--- src/rtl/vm_pkg.sv ---
// rtl/vm_pkg.sv - shared FSM states and coin constants for the vending machine
package vm_pkg;

    typedef enum logic [1:0] {
        IDLE   = 2'd0,
        CREDIT = 2'd1,
        VEND   = 2'd2,
        CHANGE = 2'd3
    } vm_state_t;

    // One-hot coin codes as seen on the coin and change_coin buses
    localparam logic [2:0] NICKEL  = 3'b001;
    localparam logic [2:0] DIME    = 3'b010;
    localparam logic [2:0] QUARTER = 3'b100;

    // Coin values in cents
    localparam int unsigned NICKEL_VAL  = 5;
    localparam int unsigned DIME_VAL    = 10;
    localparam int unsigned QUARTER_VAL = 25;

endpackage

--- src/rtl/tick_gen.sv ---
// rtl/tick_gen.sv - one-clk tick pulse every TICK_DIV clk cycles
// Ports:
//   clk  - system clock
//   clr  - asynchronous active-high reset, restarts the count from 0
//   tick - high for one clk cycle at the end of every TICK_DIV-cycle period
module tick_gen #(
    parameter int TICK_DIV = 100000000
) (
    input  logic clk,
    input  logic clr,
    output logic tick
);

    localparam int            CW   = (TICK_DIV > 1) ? $clog2(TICK_DIV) : 1;
    localparam logic [CW-1:0] LAST = CW'(TICK_DIV - 1);

    logic [CW-1:0] r_cnt;

    // Tick is decoded from the last count value, so the first tick after clr
    // is consumed by the edge TICK_DIV cycles after release.
    assign tick = (r_cnt == LAST);

    always_ff @(posedge clk or posedge clr) begin
        if (clr) begin
            r_cnt <= '0;
        end else if (tick) begin
            r_cnt <= '0;
        end else begin
            r_cnt <= r_cnt + CW'(1);
        end
    end

endmodule

--- src/rtl/vending_machine_param.sv ---
// rtl/vending_machine_param.sv - parameterised coin-operated vending machine
// Ports:
//   clk          - system clock
//   clr          - asynchronous active-high reset
//   coin[2:0]    - one-hot coin insert: [2] quarter, [1] dime, [0] nickel
//   choice[N-1:0]- one-hot item select
//   cancel       - refund request
//   item[N-1:0]  - one-hot vend indicator
//   total        - current credit
//   cost_or_ret  - price of the selected item while short, else remaining change
//   change_coin  - one-hot coin returned this tick
//   coin_reject  - inserted coin returned this tick
//   busy         - high while vending or paying out change
module vending_machine_param
    import vm_pkg::*;
#(
    parameter int                            NUM_ITEMS  = 4,
    parameter int                            CREDIT_W   = 8,
    parameter logic [NUM_ITEMS*CREDIT_W-1:0] PRICES     = {8'd30, 8'd25, 8'd20, 8'd15},
    parameter int                            MAX_CREDIT = 95,
    parameter int                            TICK_DIV   = 100000000
) (
    input  logic                 clk,
    input  logic                 clr,
    input  logic [2:0]           coin,
    input  logic [NUM_ITEMS-1:0] choice,
    input  logic                 cancel,
    output logic [NUM_ITEMS-1:0] item,
    output logic [CREDIT_W-1:0]  total,
    output logic [CREDIT_W-1:0]  cost_or_ret,
    output logic [2:0]           change_coin,
    output logic                 coin_reject,
    output logic                 busy
);

    localparam logic [CREDIT_W-1:0] C_MAX     = CREDIT_W'(MAX_CREDIT);
    localparam logic [CREDIT_W-1:0] C_NICKEL  = CREDIT_W'(NICKEL_VAL);
    localparam logic [CREDIT_W-1:0] C_DIME    = CREDIT_W'(DIME_VAL);
    localparam logic [CREDIT_W-1:0] C_QUARTER = CREDIT_W'(QUARTER_VAL);

    // Credit plus the largest coin must never wrap the credit register.
    generate
        if ((MAX_CREDIT + 25) > ((2 ** CREDIT_W) - 1)) begin : g_credit_w_check
            $error("CREDIT_W too narrow to hold MAX_CREDIT + 25");
        end
    endgenerate

    logic                 w_tick;
    vm_state_t            r_state, w_state_n;
    logic [CREDIT_W-1:0]  r_total, w_total_n;
    logic [CREDIT_W-1:0]  r_cor, w_cor_n;
    logic [NUM_ITEMS-1:0] r_item, w_item_n;
    logic [2:0]           r_change, w_change_n;
    logic                 r_reject, w_reject_n;

    logic [CREDIT_W-1:0]  w_coin_val;
    logic [CREDIT_W-1:0]  w_sum;
    logic [CREDIT_W-1:0]  w_price;
    logic [CREDIT_W-1:0]  w_ret_val;
    logic [2:0]           w_ret_coin;
    logic                 w_coin_any;
    logic                 w_coin_fit;
    logic                 w_choice_ok;
    logic                 w_vend_pre;
    logic                 w_vend_post;

    tick_gen #(
        .TICK_DIV (TICK_DIV)
    ) u_tick_gen (
        .clk  (clk),
        .clr  (clr),
        .tick (w_tick)
    );

    // Multi-hot or empty coin decodes to zero value
    always_comb begin
        case (coin)
            NICKEL:  w_coin_val = C_NICKEL;
            DIME:    w_coin_val = C_DIME;
            QUARTER: w_coin_val = C_QUARTER;
            default: w_coin_val = '0;
        endcase
    end

    always_comb begin
        w_price = '0;
        for (int k = 0; k < NUM_ITEMS; k++) begin
            if (choice[k]) begin
                w_price = PRICES[k*CREDIT_W +: CREDIT_W];
            end
        end
    end

    // Largest coin not exceeding the outstanding change. A sub-nickel residue
    // (only possible with odd prices) is dropped so payout always terminates.
    always_comb begin
        if (r_cor >= C_QUARTER) begin
            w_ret_coin = QUARTER;
            w_ret_val  = C_QUARTER;
        end else if (r_cor >= C_DIME) begin
            w_ret_coin = DIME;
            w_ret_val  = C_DIME;
        end else if (r_cor >= C_NICKEL) begin
            w_ret_coin = NICKEL;
            w_ret_val  = C_NICKEL;
        end else begin
            w_ret_coin = '0;
            w_ret_val  = r_cor;
        end
    end

    assign w_coin_any  = |coin;
    assign w_sum       = r_total + w_coin_val;
    assign w_coin_fit  = (w_coin_val != '0) && (w_sum <= C_MAX);
    assign w_choice_ok = $onehot(choice);
    // Existing credit already covers the price: the new coin is not needed and goes back.
    assign w_vend_pre  = w_choice_ok && (r_total >= w_price);
    // Only the coin inserted this tick makes up the price: the coin is consumed.
    assign w_vend_post = w_choice_ok && w_coin_fit && (w_sum >= w_price);

    always_comb begin
        w_state_n  = r_state;
        w_total_n  = r_total;
        w_cor_n    = r_cor;
        w_item_n   = r_item;
        w_change_n = '0;
        w_reject_n = 1'b0;
        case (r_state)
            IDLE, CREDIT: begin
                if (cancel && (r_state == CREDIT) && (r_total != '0)) begin
                    w_cor_n    = r_total;
                    w_total_n  = '0;
                    w_state_n  = CHANGE;
                    w_reject_n = w_coin_any;
                end else if (w_vend_pre || w_vend_post) begin
                    w_cor_n    = (w_vend_pre ? r_total : w_sum) - w_price;
                    w_total_n  = '0;
                    w_item_n   = choice;
                    w_state_n  = VEND;
                    w_reject_n = w_vend_pre && w_coin_any;
                end else begin
                    if (w_choice_ok) begin
                        w_cor_n = w_price;
                    end
                    if (w_coin_fit) begin
                        w_total_n = w_sum;
                        w_state_n = CREDIT;
                    end else begin
                        w_reject_n = w_coin_any;
                    end
                end
            end
            VEND: begin
                w_item_n   = '0;
                w_state_n  = (r_cor != '0) ? CHANGE : IDLE;
                w_reject_n = w_coin_any;
            end
            CHANGE: begin
                w_change_n = w_ret_coin;
                w_cor_n    = r_cor - w_ret_val;
                w_reject_n = w_coin_any;
                if (r_cor == w_ret_val) begin
                    w_state_n = IDLE;
                end
            end
            default: begin
                w_state_n = IDLE;
            end
        endcase
    end

    always_ff @(posedge clk or posedge clr) begin
        if (clr) begin
            r_state  <= IDLE;
            r_total  <= '0;
            r_cor    <= '0;
            r_item   <= '0;
            r_change <= '0;
            r_reject <= 1'b0;
        end else if (w_tick) begin
            r_state  <= w_state_n;
            r_total  <= w_total_n;
            r_cor    <= w_cor_n;
            r_item   <= w_item_n;
            r_change <= w_change_n;
            r_reject <= w_reject_n;
        end
    end

    assign item        = r_item;
    assign total       = r_total;
    assign cost_or_ret = r_cor;
    assign change_coin = r_change;
    assign coin_reject = r_reject;
    assign busy        = (r_state == VEND) || (r_state == CHANGE);

endmodule

--- config.mk ---
export PLATFORM = asap7
export DESIGN_NAME = vending_machine_param
export DESIGN_NICKNAME = d
export VERILOG_FILES = /design/src/rtl/vm_pkg.sv /design/src/rtl/tick_gen.sv /design/src/rtl/vending_machine_param.sv
export SDC_FILE = /design/constraint.sdc
export NUM_CORES = 1
export LEC_CHECK = 0
export BUFFER_PORTS_ARGS = -buffer_cell BUFx2_ASAP7_75t_R
export CAP_MARGIN = 20
export CORE_ASPECT_RATIO = 0.8
export CORE_UTILIZATION = 30
export CORNER = WC
export DETAILED_ROUTE_END_ITERATION = 6
export GPL_TIMING_DRIVEN = 0
export HOLD_SLACK_MARGIN = 8.0
export PLACE_DENSITY_LB_ADDON = 0.2
export SKIP_LAST_GASP = 1
export SLEW_MARGIN = 40
export SYNTH_ARGS = -nofsm -noshare
export SYNTH_HDL_FRONTEND = slang
export SYNTH_SLANG_ARGS = --single-unit
--- constraint.sdc ---
# times in ps, capacitances in fF
create_clock -name clk -period 1491 [get_ports clk]
set_clock_uncertainty 10 [all_clocks]
set_input_delay 298.2 -clock clk [delete_from_list [all_inputs] [get_ports clk]]
set_output_delay 298.2 -clock clk [all_outputs]
set_load 1 [all_outputs]
==> results of run 1 <==
worst max-delay path, cell delays in order:
cell and delay, ps:
BUFx2 36, XOR2x2 61, AND2x2 41, NAND2x1 27, FAx1 38, INVx1 42
MAJx2 53, OA22x2 41, FAx1 130, BUFx2 48, BUFx2 33, BUFx2 32
OA22x2 38, AOI221x1 37, OA21x2 56, NOR2x1 42, OA211x2 72, OR5x1 77
AND2x2 34
registers in the layout, indices dropped and copies added (netlist names):
signal            flops
change_coin           3
total                 8
u_tick_gen.r_cnt     27
coin_reject           1
item                  4
r_state               2
cost_or_ret           8
power by group through the flow:
stage	clock, µW	sequential, µW	combinational (µW)
final	17.9	19.5	12.5
after global routing	19.8	19.6	13.2
after CTS	18.8	19.5	12.5
after detailed placement	0	20.2	12.5
after global placement	0	20.3	11.8
after floorplan	0	20.2	10.0
layer usage:
metal	part of all wire, %	global-route usage (%)
M7	0	0
M3	43	11.1
M6	0	0
M5	1.2	1.07
M4	7.0	1.60
M2	49	17.6
cell usage in the layout, fill, tap and decap left out, types with 4 or more instances in the layout:
cell type	instances
AND2x2	17
AND3x1	29
AND4x1	10
AO21x1	52
AO221x1	5
AOI211x1	5
AOI21x1	11
BUFx2	65
BUFx4	5
DFFASRHQNx1	53
FAx1	4
INVx1	47
NAND2x1	27
NOR2x1	12
OA211x2	12
OA21x2	22
OA22x2	5
OAI21x1	17
OR2x2	14
OR3x1	34
OR4x1	10
TIEHIx1	53
XNOR2x2	11
XOR2x2	15
cell type report:
cell class	instances	area, µm²
plain buffers	23	1.68
clock buffers	5	0.510
clock inverters	3	0.510
fillers	996	126
inverters	48	2.14
multi-input cells	336	36.0
flip-flops and latches	53	20.1
well taps	92	2.68
tie cells	53	2.32
repair buffers	44	3.65
final timing paths:
kind / start / end / slack, ps
worst max register to register: total[0] / cost_or_ret[7] / 475
worst min-delay path: change_coin[2] / change_coin[2] / 72
worst min register to register: change_coin[2] / change_coin[2] / 72
worst max-delay path: coin[2] / cost_or_ret[7] / 331
max in group asynchronous: clr / cost_or_ret[1] / 1148
min in group asynchronous: clr / total[0] / 202
kinds of logic after synthesis:
family                     synth area share [%]
DFF                                        33.5
buffers and inverters                      6.30
other                                    0.0730
xor gates and xnor gates                   6.96
AOI/OAI and AO/OA                          26.6
adders and majority gates                  2.02
and+or+nand+nor                            24.5
synth_stat cells, drive strengths merged (11+ instances only):
master / n
XOR2: 15
OA21: 22
AO21: 52
OR3: 34
OA211: 12
INV: 48
AND3: 29
AOI21: 11
NAND2: 27
DFFASRHQN: 53
AND2: 17
NOR2: 12
BUF: 23
OR2: 14
XNOR2: 11
OAI21: 17
metrics by stage:
| step | utilization [%] | hold slack [ps] | total power, µW |
|---|---|---|---|
| 2_1_floorplan | - | 69.1 | 30.3 |
| 3_3_place_gp | 34.3 | 76.0 | 32.1 |
| 3_5_place_dp | 35.0 | 73.8 | 32.7 |
| 4_1_cts | 35.5 | 73.1 | 50.9 |
| 5_1_grt | 35.5 | 77.7 | 52.6 |
| 6_report | 35.5 | 71.7 | 50.0 |
==> results.json, run 1 <==
{
  "timing.final.max_slew_violations": 0,
  "grt_first_pass_wirelength_um": 2170,
  "hold_path.class": "register to register",
  "async_flop_share_pct": 100,
  "route.layer.m2.wl_um": 673,
  "yosysWarningCount": 1,
  "synth-seq-cells": 53,
  "cts_buffers": 5,
  "die_height_um": 14.6,
  "routed_vias": 4732,
  "cts_num_sinks": 53,
  "design.core.area_um2": 196,
  "max_slew_margin_pct": 48.6,
  "clkTransAtPathRegs_ps": 49,
  "cts_repair_resize_count": 0,
  "die_area_um2": 261,
  "place_worst_setup_slack_ps": 235,
  "synth_cell_types": 35,
  "mappedNetlistArea_um2": 59.9,
  "setup_repair_bufs_after_cts": 0,
  "maxCapViolCount": 0,
  "viasPerCell": 7.20,
  "detailroute.wirelength.m4_um": 96,
  "num-nets-final": 578,
  "setup_total_negative_slack_ps": 0,
  "antenna_violating_nets_remaining": 0,
  "drive_gt1_share_pct": 31.7,
  "fp-row-count": 46,
  "detail_route.first_pass.iterations": 4,
  "post_route_insts_no_fill": 657,
  "worstPathArrival_ps": 1237,
  "floorplan.initialDensity_pct": 30.6,
  "power.share.combinational_pct": 25.1,
  "synthesis.instances": 461,
  "detailroute.wirelength.m3_um": 582,
  "detailedRoute.firstIterationViolations": 96,
  "portBuffers": 33,
  "total_gr_overflow": 0,
  "track_usage_pct": 6.41,
  "placed_cells": 649,
  "status": "completed",
  "critical_path_end_type": "register",
  "required_ps": 1568,
  "maximum_level_of_the_cts_h_tree": 2,
  "cell_depth_of_the_worst_flop_to_flop_path": 18,
  "worst_skew_pair.late_latency_ps": 90,
  "syn_avg_cell_area_um2": 0.130,
  "finalWeightedCongestion": 0.568,
  "powerDensity_nw_per_um2": 719,
  "route.detailed.drc": 0,
  "critPathMaxFanout": 8,
  "power.share.switching_pct": 37.9,
  "power_frac_clock_pct": 35.8,
  "grt_max_degree": 23,
  "first_global_vias": 4186,
  "synth_top_cell_area_share_pct": 33.5,
  "fmax_mhz": 862,
  "power.share.sequential_pct": 39.1,
  "rsz_0062_raised_after_global_routing": "false",
  "synth_largest_area_cell": "DFFASRHQNx1",
  "internal-power_uw": 30.3,
  "ys_seq_area_share_pct": 33.5,
  "whs_path_depth": 1,
  "category_of_the_most_critical_setup_path": "input pin to register",
  "synthToLayoutAreaGrowth_pct": 16.1,
  "stdcell_area_um2": 69.6,
  "p_leak_uw": 0.803,
  "layout_setup_ws_ps": 331,
  "clock_tree.root_cell": "BUFx4",
  "drt-total-wl_um": 1370,
  "layout_min_cycle_time_ps": 1160,
  "report.final.hold_viol_count": 0,
  "vdd_drop_max_uv": 330,
  "ys.flop_type": "DFFASRHQNx1",
  "tritoncts": "built",
  "p_switching_uw": 18.9,
  "setup.worst_path.start_class": "input pin",
  "die_x_um": 17.8,
  "average_wire_length_per_cell_after_detail_routing_um": 2.08,
  "n_antenna_cell": 0,
  "timing_worst_slew_pin_value_ps": 164,
  "post_place_instance_area_um2": 68.5,
  "postCtsHoldBufs": 0,
  "tcrit_tclk_final_pct": 77.8,
  "cts_max_path_buffers": 2,
  "top_cells_by_area_synth": "DFFASRHQNx1 34%, AO21x1 7.6%, OR3x1 5.0%, AND3x1 4.2%, XOR2x2 4.0%",
  "dp.final_hpwl_um": 1070,
  "final_setup_vio_count": 0,
  "floorplan.io_pins": 35
}
Note: power is estimated with default switching activity, not from simulation.
==> run 2, diff against run 1 <==
--- a/config.mk
+++ b/config.mk
@@ -5,6 +5,7 @@
 export SDC_FILE = /design/constraint.sdc
 export NUM_CORES = 1
 export LEC_CHECK = 0
+export ABC_AREA = 1
 export BUFFER_PORTS_ARGS = -buffer_cell BUFx2_ASAP7_75t_R
 export CAP_MARGIN = 20
 export CORE_ASPECT_RATIO = 0.8
==> constraint.sdc (replaced) <==
# times in ps, capacitances in fF
create_clock -name clk -period 950 [get_ports clk]
set_clock_uncertainty 10 [all_clocks]
set_input_delay 190 -clock clk [delete_from_list [all_inputs] [get_ports clk]]
set_output_delay 190 -clock clk [all_outputs]
set_load 1 [all_outputs]
==> results.json, run 2 <==
{
  "final_setup_vio_count": 0,
  "tcrit_tclk_final_pct": 96.5,
  "synth_common_cells": "103 x INVx1, 53 x DFFASRHQNx1, 52 x NOR2x1",
  "synth_largest_area_cell": "DFFASRHQNx1",
  "p_leak_uw": 0.886,
  "worst_skew_pair.late_latency_ps": 90,
  "max_slew_margin_pct": 52.7,
  "track_usage_pct": 6.05,
  "synth_cell_types": 34,
  "floorplan.io_pins": 35,
  "internal-power_uw": 60.4,
  "synthesis.instances": 578,
  "timing.final.max_slew_violations": 0,
  "ys.flop_type": "DFFASRHQNx1",
  "antenna_violating_nets_remaining": 0,
  "maximum_level_of_the_cts_h_tree": 2,
  "most-common-layout-cells": "100 x INVx1, 53 x DFFASRHQNx1, 53 x TIEHIx1, 51 x NOR2x1, 48 x NAND2x1",
  "viasPerCell": 6.45,
  "yosysWarningCount": 1,
  "route.detailed.drc": 0,
  "drt-total-wl_um": 1430,
  "detailedRoute.firstIterationViolations": 61,
  "layout_setup_ws_ps": 33.1,
  "crit_chain": "BUFx2, INVx1, OR3x1, BUFx3, NAND2x2, NAND2x1, FAx1, INVx1, MAJx2, MAJx2, FAx1, XNOR2x2, AO32x1, NOR2x2, NOR2x1, AND2x2, OR3x1, BUFx3, INVx3, AND3x1, AO21x1",
  "yosysMostFrequentCell": "INVx1",
  "fmax_mhz": 1090,
  "powerDensity_nw_per_um2": 1410,
  "dominant_combinational_cell_family_by_area_after_synthesis": "simple AND/OR/NAND/NOR gates",
  "critPathMaxFanout": 9,
  "maxCapViolCount": 0,
  "hold_path.class": "register to register",
  "most_common_cell_after_layout_fill_and_taps_aside": "INVx1",
  "report.final.hold_viol_count": 0,
  "detailroute.wirelength.m4_um": 98,
  "postCtsHoldBufs": 0,
  "total_power_uw": 110,
  "syn_avg_cell_area_um2": 0.119,
  "routed.top_layer": "M5",
  "design.core.area_um2": 224,
  "synth_top_cell_area_share_pct": 29.2,
  "critical_path_end_type": "register",
  "p_switching_uw": 49.0,
  "synth-seq-cells": 53,
  "vdd_drop_max_uv": 468,
  "total_gr_overflow": 0,
  "num-nets-final": 691,
  "worst_path_dominant_cell_family": "simple AND/OR/NAND/NOR gates",
  "crit_path_max_incr_delay_ps": 75,
  "cts_num_sinks": 53,
  "post_synth_fa_ha_maj_area_fraction_pct": 1.57,
  "timing_worst_slew_pin_value_ps": 151,
  "average_wire_length_per_cell_after_detail_routing_um": 1.84,
  "synth-xor-area-share_pct": 6.54,
  "clkTransAtPathRegs_ps": 44,
  "category_of_the_most_critical_setup_path": "input pin to register",
  "floorplan.initialDensity_pct": 30.8,
  "n_antenna_cell": 0,
  "post_route_insts_no_fill": 776,
  "dp.final_hpwl_um": 1190,
  "critical_path_depth": 21,
  "worstPathArrival_ps": 970,
  "top_cells_by_area_synth": "DFFASRHQNx1 29%, OAI21x1 7.8%, AOI21x1 6.8%, NOR2x1 6.6%, INVx1 6.5%",
  "power_frac_clock_pct": 24.5,
  "critical-path-slowest-cell": "XNOR2x2",
  "finalWeightedCongestion": 0.539,
  "grt_first_pass_wirelength_um": 2310,
  "power.share.switching_pct": 44.4,
  "routed_vias": 5006,
  "mappedNetlistArea_um2": 68.9,
  "fp-row-count": 49,
  "required_ps": 1003,
  "detail_route.first_pass.iterations": 3,
  "critPathBufInv": 6,
  "power.share.combinational_pct": 44.9,
  "drive_gt1_share_pct": 23.0,
  "power.share.sequential_pct": 30.7,
  "largest_register_ffs": 27,
  "die_height_um": 15.6,
  "largest_reg_by_ff_count": "u_tick_gen.r_cnt",
  "synth_compound_gate_area_share_pct": 23.0,
  "portBuffers": 31,
  "route.layer.m2.wl_um": 686,
  "tritoncts": "built",
  "cell_depth_of_the_worst_flop_to_flop_path": 17,
  "cts_max_path_buffers": 2,
  "status": "completed",
  "cts_buffers": 5,
  "rsz_0062_raised_after_global_routing": "false",
  "async_flop_share_pct": 100,
  "die_area_um2": 295,
  "first_global_vias": 4575,
  "clock_tree.root_cell": "BUFx4",
  "whs_path_depth": 0,
  "place_worst_setup_slack_ps": -133,
  "detailroute.wirelength.m3_um": 627,
  "die_x_um": 18.9,
  "layout_min_cycle_time_ps": 917,
  "synthToLayoutAreaGrowth_pct": 13.9,
  "ys_seq_area_share_pct": 29.2,
  "synth_simple_gate_area_share_pct": 29.9,
  "grt_max_degree": 24,
  "setup.worst_path.start_class": "input pin",
  "placed_cells": 763
}
## run 2: cell count changes after synthesis, sizes merged, moves of 13 or more
cell / delta
INV: +61
NAND2: +31
AOI21: +29
OR2: -13
OAI21: +29
NOR2: +43
## run 2: final timing paths
check	startpoint	to	slack, ps
max	coin[2]	total[3]	33
max in group asynchronous	clr	change_coin[1]	718
max reg2reg	total[0]	total[3]	79
min in group asynchronous	clr	total[1]	95
min reg2reg	u_tick_gen.r_cnt[0]	u_tick_gen.r_cnt[0]	72
min	u_tick_gen.r_cnt[0]	u_tick_gen.r_cnt[0]	72
## run 2: timing repair
| action | CTS | global route |
|---|---|---|
| endpoints found under the setup margin | 14 | 7 |
| resized for setup | 0 | 2 |
| setup buffers | 1 | 2 |
| pin swaps | 1 | 1 |
| endpoints found under the hold margin | 0 | 0 |
## run 2: final cells by class
cell class	instances	area, µm²
tap	98	2.86
fill	1158	145
inverter	109	5.00
multi-input combinational	398	42.2
buffer	17	1.88
tie	53	2.32
timing repair buffer	40	3.31
clock buffer	6	0.583
clock inverter	2	0.175
sequential	53	20.1
## run 2: power by group through the flow
stage / Clock, µW / Sequential [µW] / Combinational (µW)
after floorplan: 0 / 34.8 / 42.0
after global placement: 0 / 35.0 / 47.7
after detailed placement: 0 / 34.9 / 49.0
after CTS: 27.9 / 33.8 / 49.3
after global routing: 29.4 / 33.9 / 52.4
final: 27.0 / 33.8 / 49.5
## run 2: metal layers
metal | up-vias | GRT usage, %
M2 | 2797 | 16.3
M7 | - | 0
M4 | 18 | 1.50
M1 | 1994 | -
M6 | 0 | 0
M5 | 0 | 1.13
M3 | 197 | 10.7
## run 2: cell families after synthesis
group                      count (synthesis)
xor gates and xnor gates                  28
DFF                                       53
and+or+nand+nor                          217
buffers and inverters                    126
adders and majority gates                  6
other                                      1
AOI/OAI and AO/OA                        147
## run 2: stage by stage
| step | setup TNS (ps) | area, µm² | util [%] | hold WS (ps) |
|---|---|---|---|---|
| finish | 0 | 78.5 | 35.1 | 72.2 |
| global route | 0 | 78.5 | 35.1 | 75.1 |
| CTS | 0 | 78.1 | 34.9 | 74.0 |
| detailed placement | -2061 | 77.2 | 34.5 | 74.1 |
| global placement | -1928 | 76.5 | 34.2 | 71.6 |
| floorplan | -2.07 | 71.4 | - | 69.0 |
==> run 3, diff against run 2 <==
--- a/config.mk
+++ b/config.mk
@@ -8,7 +8,7 @@
 export ABC_AREA = 1
 export BUFFER_PORTS_ARGS = -buffer_cell BUFx2_ASAP7_75t_R
 export CAP_MARGIN = 20
-export CORE_ASPECT_RATIO = 0.8
+export CORE_ASPECT_RATIO = 2
 export CORE_UTILIZATION = 30
 export CORNER = WC
 export DETAILED_ROUTE_END_ITERATION = 6
==> results.json, run 3 (synthesis results as in run 2) <==
{
  "status": "completed",
  "finalHoldWorstSlack_ps": 71.7,
  "total_power_uw": 122,
  "num-nets-final": 697,
  "maxCapViolCount": 0,
  "required_ps": 984,
  "route.detailed.drc": 0,
  "dp.final_hpwl_um": 1190,
  "vdd_drop_max_uv": 804,
  "die_x_um": 12.7,
  "viasPerCell": 5.86,
  "power.share.combinational_pct": 41.8,
  "cts_buffers": 5,
  "most-common-layout-cells": "99 x INVx1, 53 x DFFASRHQNx1, 53 x TIEHIx1, 51 x BUFx2, 50 x NOR2x1",
  "max_slew_margin_pct": 50.5,
  "drt-total-wl_um": 1460,
  "clock_tree.root_cell": "BUFx8",
  "detailedRoute.firstIterationViolations": 44,
  "critPathMaxFanout": 4,
  "cts_max_path_buffers": 2,
  "finalWeightedCongestion": 0.555,
  "portBuffers": 31,
  "internal-power_uw": 70.7,
  "first_global_vias": 4605,
  "largest_reg_by_ff_count": "u_tick_gen.r_cnt",
  "post_place_instance_area_um2": 79.3,
  "postCtsHoldBufs": 0,
  "total_gr_overflow": 0,
  "crit_chain": "BUFx2, INVx1, OR3x1, BUFx3, NAND2x2, NAND2x1, FAx1, INVx1, MAJx2, MAJx2, FAx1, BUFx3, NAND2x1, NOR2x1, XOR2x2, NOR2x2, NAND2x1, OAI21x1, NOR2x1, BUFx3, AOI21x1, AO21x1",
  "grt_first_pass_wirelength_um": 2370,
  "detailroute.wirelength.m3_um": 730,
  "critical_path_end_type": "register",
  "floorplan.io_pins": 35,
  "critical-path-slowest-cell": "FAx1",
  "stdcell_area_um2": 81.5,
  "layout_min_cycle_time_ps": 924,
  "worst_path_dominant_cell_family": "simple AND/OR/NAND/NOR gates",
  "maximum_level_of_the_cts_h_tree": 2,
  "detail_route.first_pass.iterations": 4,
  "p_leak_uw": 0.910,
  "clkTransAtPathRegs_ps": 31,
  "grt_max_degree": 21,
  "power_frac_clock_pct": 30.2,
  "final_setup_vio_count": 0,
  "routed_vias": 4936,
  "cts_num_sinks": 53,
  "detailroute.wirelength.m4_um": 77,
  "tritoncts": "built",
  "design.core.area_um2": 227,
  "antenna_violating_nets_remaining": 0,
  "power.share.switching_pct": 41.1,
  "crit_path_max_incr_delay_ps": 56,
  "powerDensity_nw_per_um2": 1490,
  "timing.final.max_slew_violations": 0,
  "worst_skew_pair.late_latency_ps": 73,
  "die_height_um": 23.4,
  "route.layer.m2.wl_um": 642,
  "setup.worst_path.start_class": "input pin",
  "tcrit_tclk_final_pct": 97.3,
  "synthToLayoutAreaGrowth_pct": 18.3,
  "fp-row-count": 79,
  "hold_path.class": "register to register",
  "p_switching_uw": 49.9,
  "floorplan.initialDensity_pct": 30.4,
  "worstPathArrival_ps": 958,
  "timing_worst_slew_pin_value_ps": 158,
  "most_common_cell_after_layout_fill_and_taps_aside": "INVx1",
  "die_area_um2": 298,
  "category_of_the_most_critical_setup_path": "input pin to register",
  "average_wire_length_per_cell_after_detail_routing_um": 1.74,
  "report.final.hold_viol_count": 0,
  "n_antenna_cell": 0,
  "critPathBufInv": 6,
  "fmax_mhz": 1080,
  "track_usage_pct": 6.09,
  "power.share.sequential_pct": 28.0,
  "drive_gt1_share_pct": 24.0,
  "largest_register_ffs": 27
}
==> run 3: per-stage QoR <==
stage | std cells | TNS (ps) | utilization (%) | worst slack, ps
after floorplan | 630 | -2.07 | - | -2.07
after global placement | 819 | -2266 | 34.5 | -143
after detailed placement | 827 | -1415 | 34.9 | -95.1
after CTS | 837 | 0 | 35.6 | 0.256
after global routing | 842 | -2.49 | 35.9 | -1.12
final | 842 | 0 | 35.9 | 25.8
==> run 3: routing by layer <==
layer / vias up / GRT usage (%) / share of wire (%)
M1: 2005 / - / -
M2: 2766 / 15.3 / 44
M3: 150 / 12.0 / 50
M4: 15 / 1.50 / 5.3
M5: 0 / 0.862 / 0.96
M6: 0 / 0 / 0
M7: - / 0 / 0
==> run 3: worst reg2reg max path: stages (launching register included) <==
cell	delay [ps]
DFFASRHQNx1	115
INVx1	64
NAND2x1	31
FAx1	34
INVx1	30
MAJx2	45
MAJx2	43
FAx1	56
BUFx3	46
NAND2x1	20
NOR2x1	21
XOR2x2	52
NOR2x2	26
NAND2x1	26
OAI21x1	54
NOR2x1	49
BUFx3	41
AOI21x1	28
AO21x1	37
==> run 3: power groups by stage <==
stage	Clock, µW	Combinational [µW]	Sequential [µW]
4_1_cts	37.8	50.3	34.1
2_1_floorplan	0	42.0	34.8
6_report	36.7	50.8	34.0
3_3_place_gp	0	48.5	35.0
5_1_grt	39.2	53.9	34.1
3_5_place_dp	0	50.1	34.9
==> run 3: final cells by class <==
class                           instances  area (µm²)
Tap cell                              158        4.61
Inverter                              109        5.03
Multi-Input combinational cell        398        42.3
Timing Repair Buffer                   46        3.73
Clock buffer                            6        1.08
Tie cell                               53        2.32
Fill cell                            1203         145
Buffer                                 17        1.94
Sequential cell                        53        20.1
Clock inverter                          2       0.394
==> run 3: path summary, 6_finish.rpt <==
path                                           from                   end  slack (ps)  cells after the start
max in group asynchronous                       clr  u_tick_gen.r_cnt[15]         722                      3
worst min-delay path            u_tick_gen.r_cnt[0]   u_tick_gen.r_cnt[0]          72                      0
min in group asynchronous                       clr   u_tick_gen.r_cnt[8]         118                      2
worst max register to register             total[0]            r_state[0]          99                     18
worst max-delay path                        coin[2]            r_state[0]          26                     22
worst min register to register  u_tick_gen.r_cnt[0]   u_tick_gen.r_cnt[0]          72                      0
==> run 3: timing repair <==
item,4_1_cts,5_1_grt
hold endpoints to repair,0,0
pin swaps,2,4
gates resized for setup,0,7
setup endpoints to repair,9,14
setup buffers,2,5
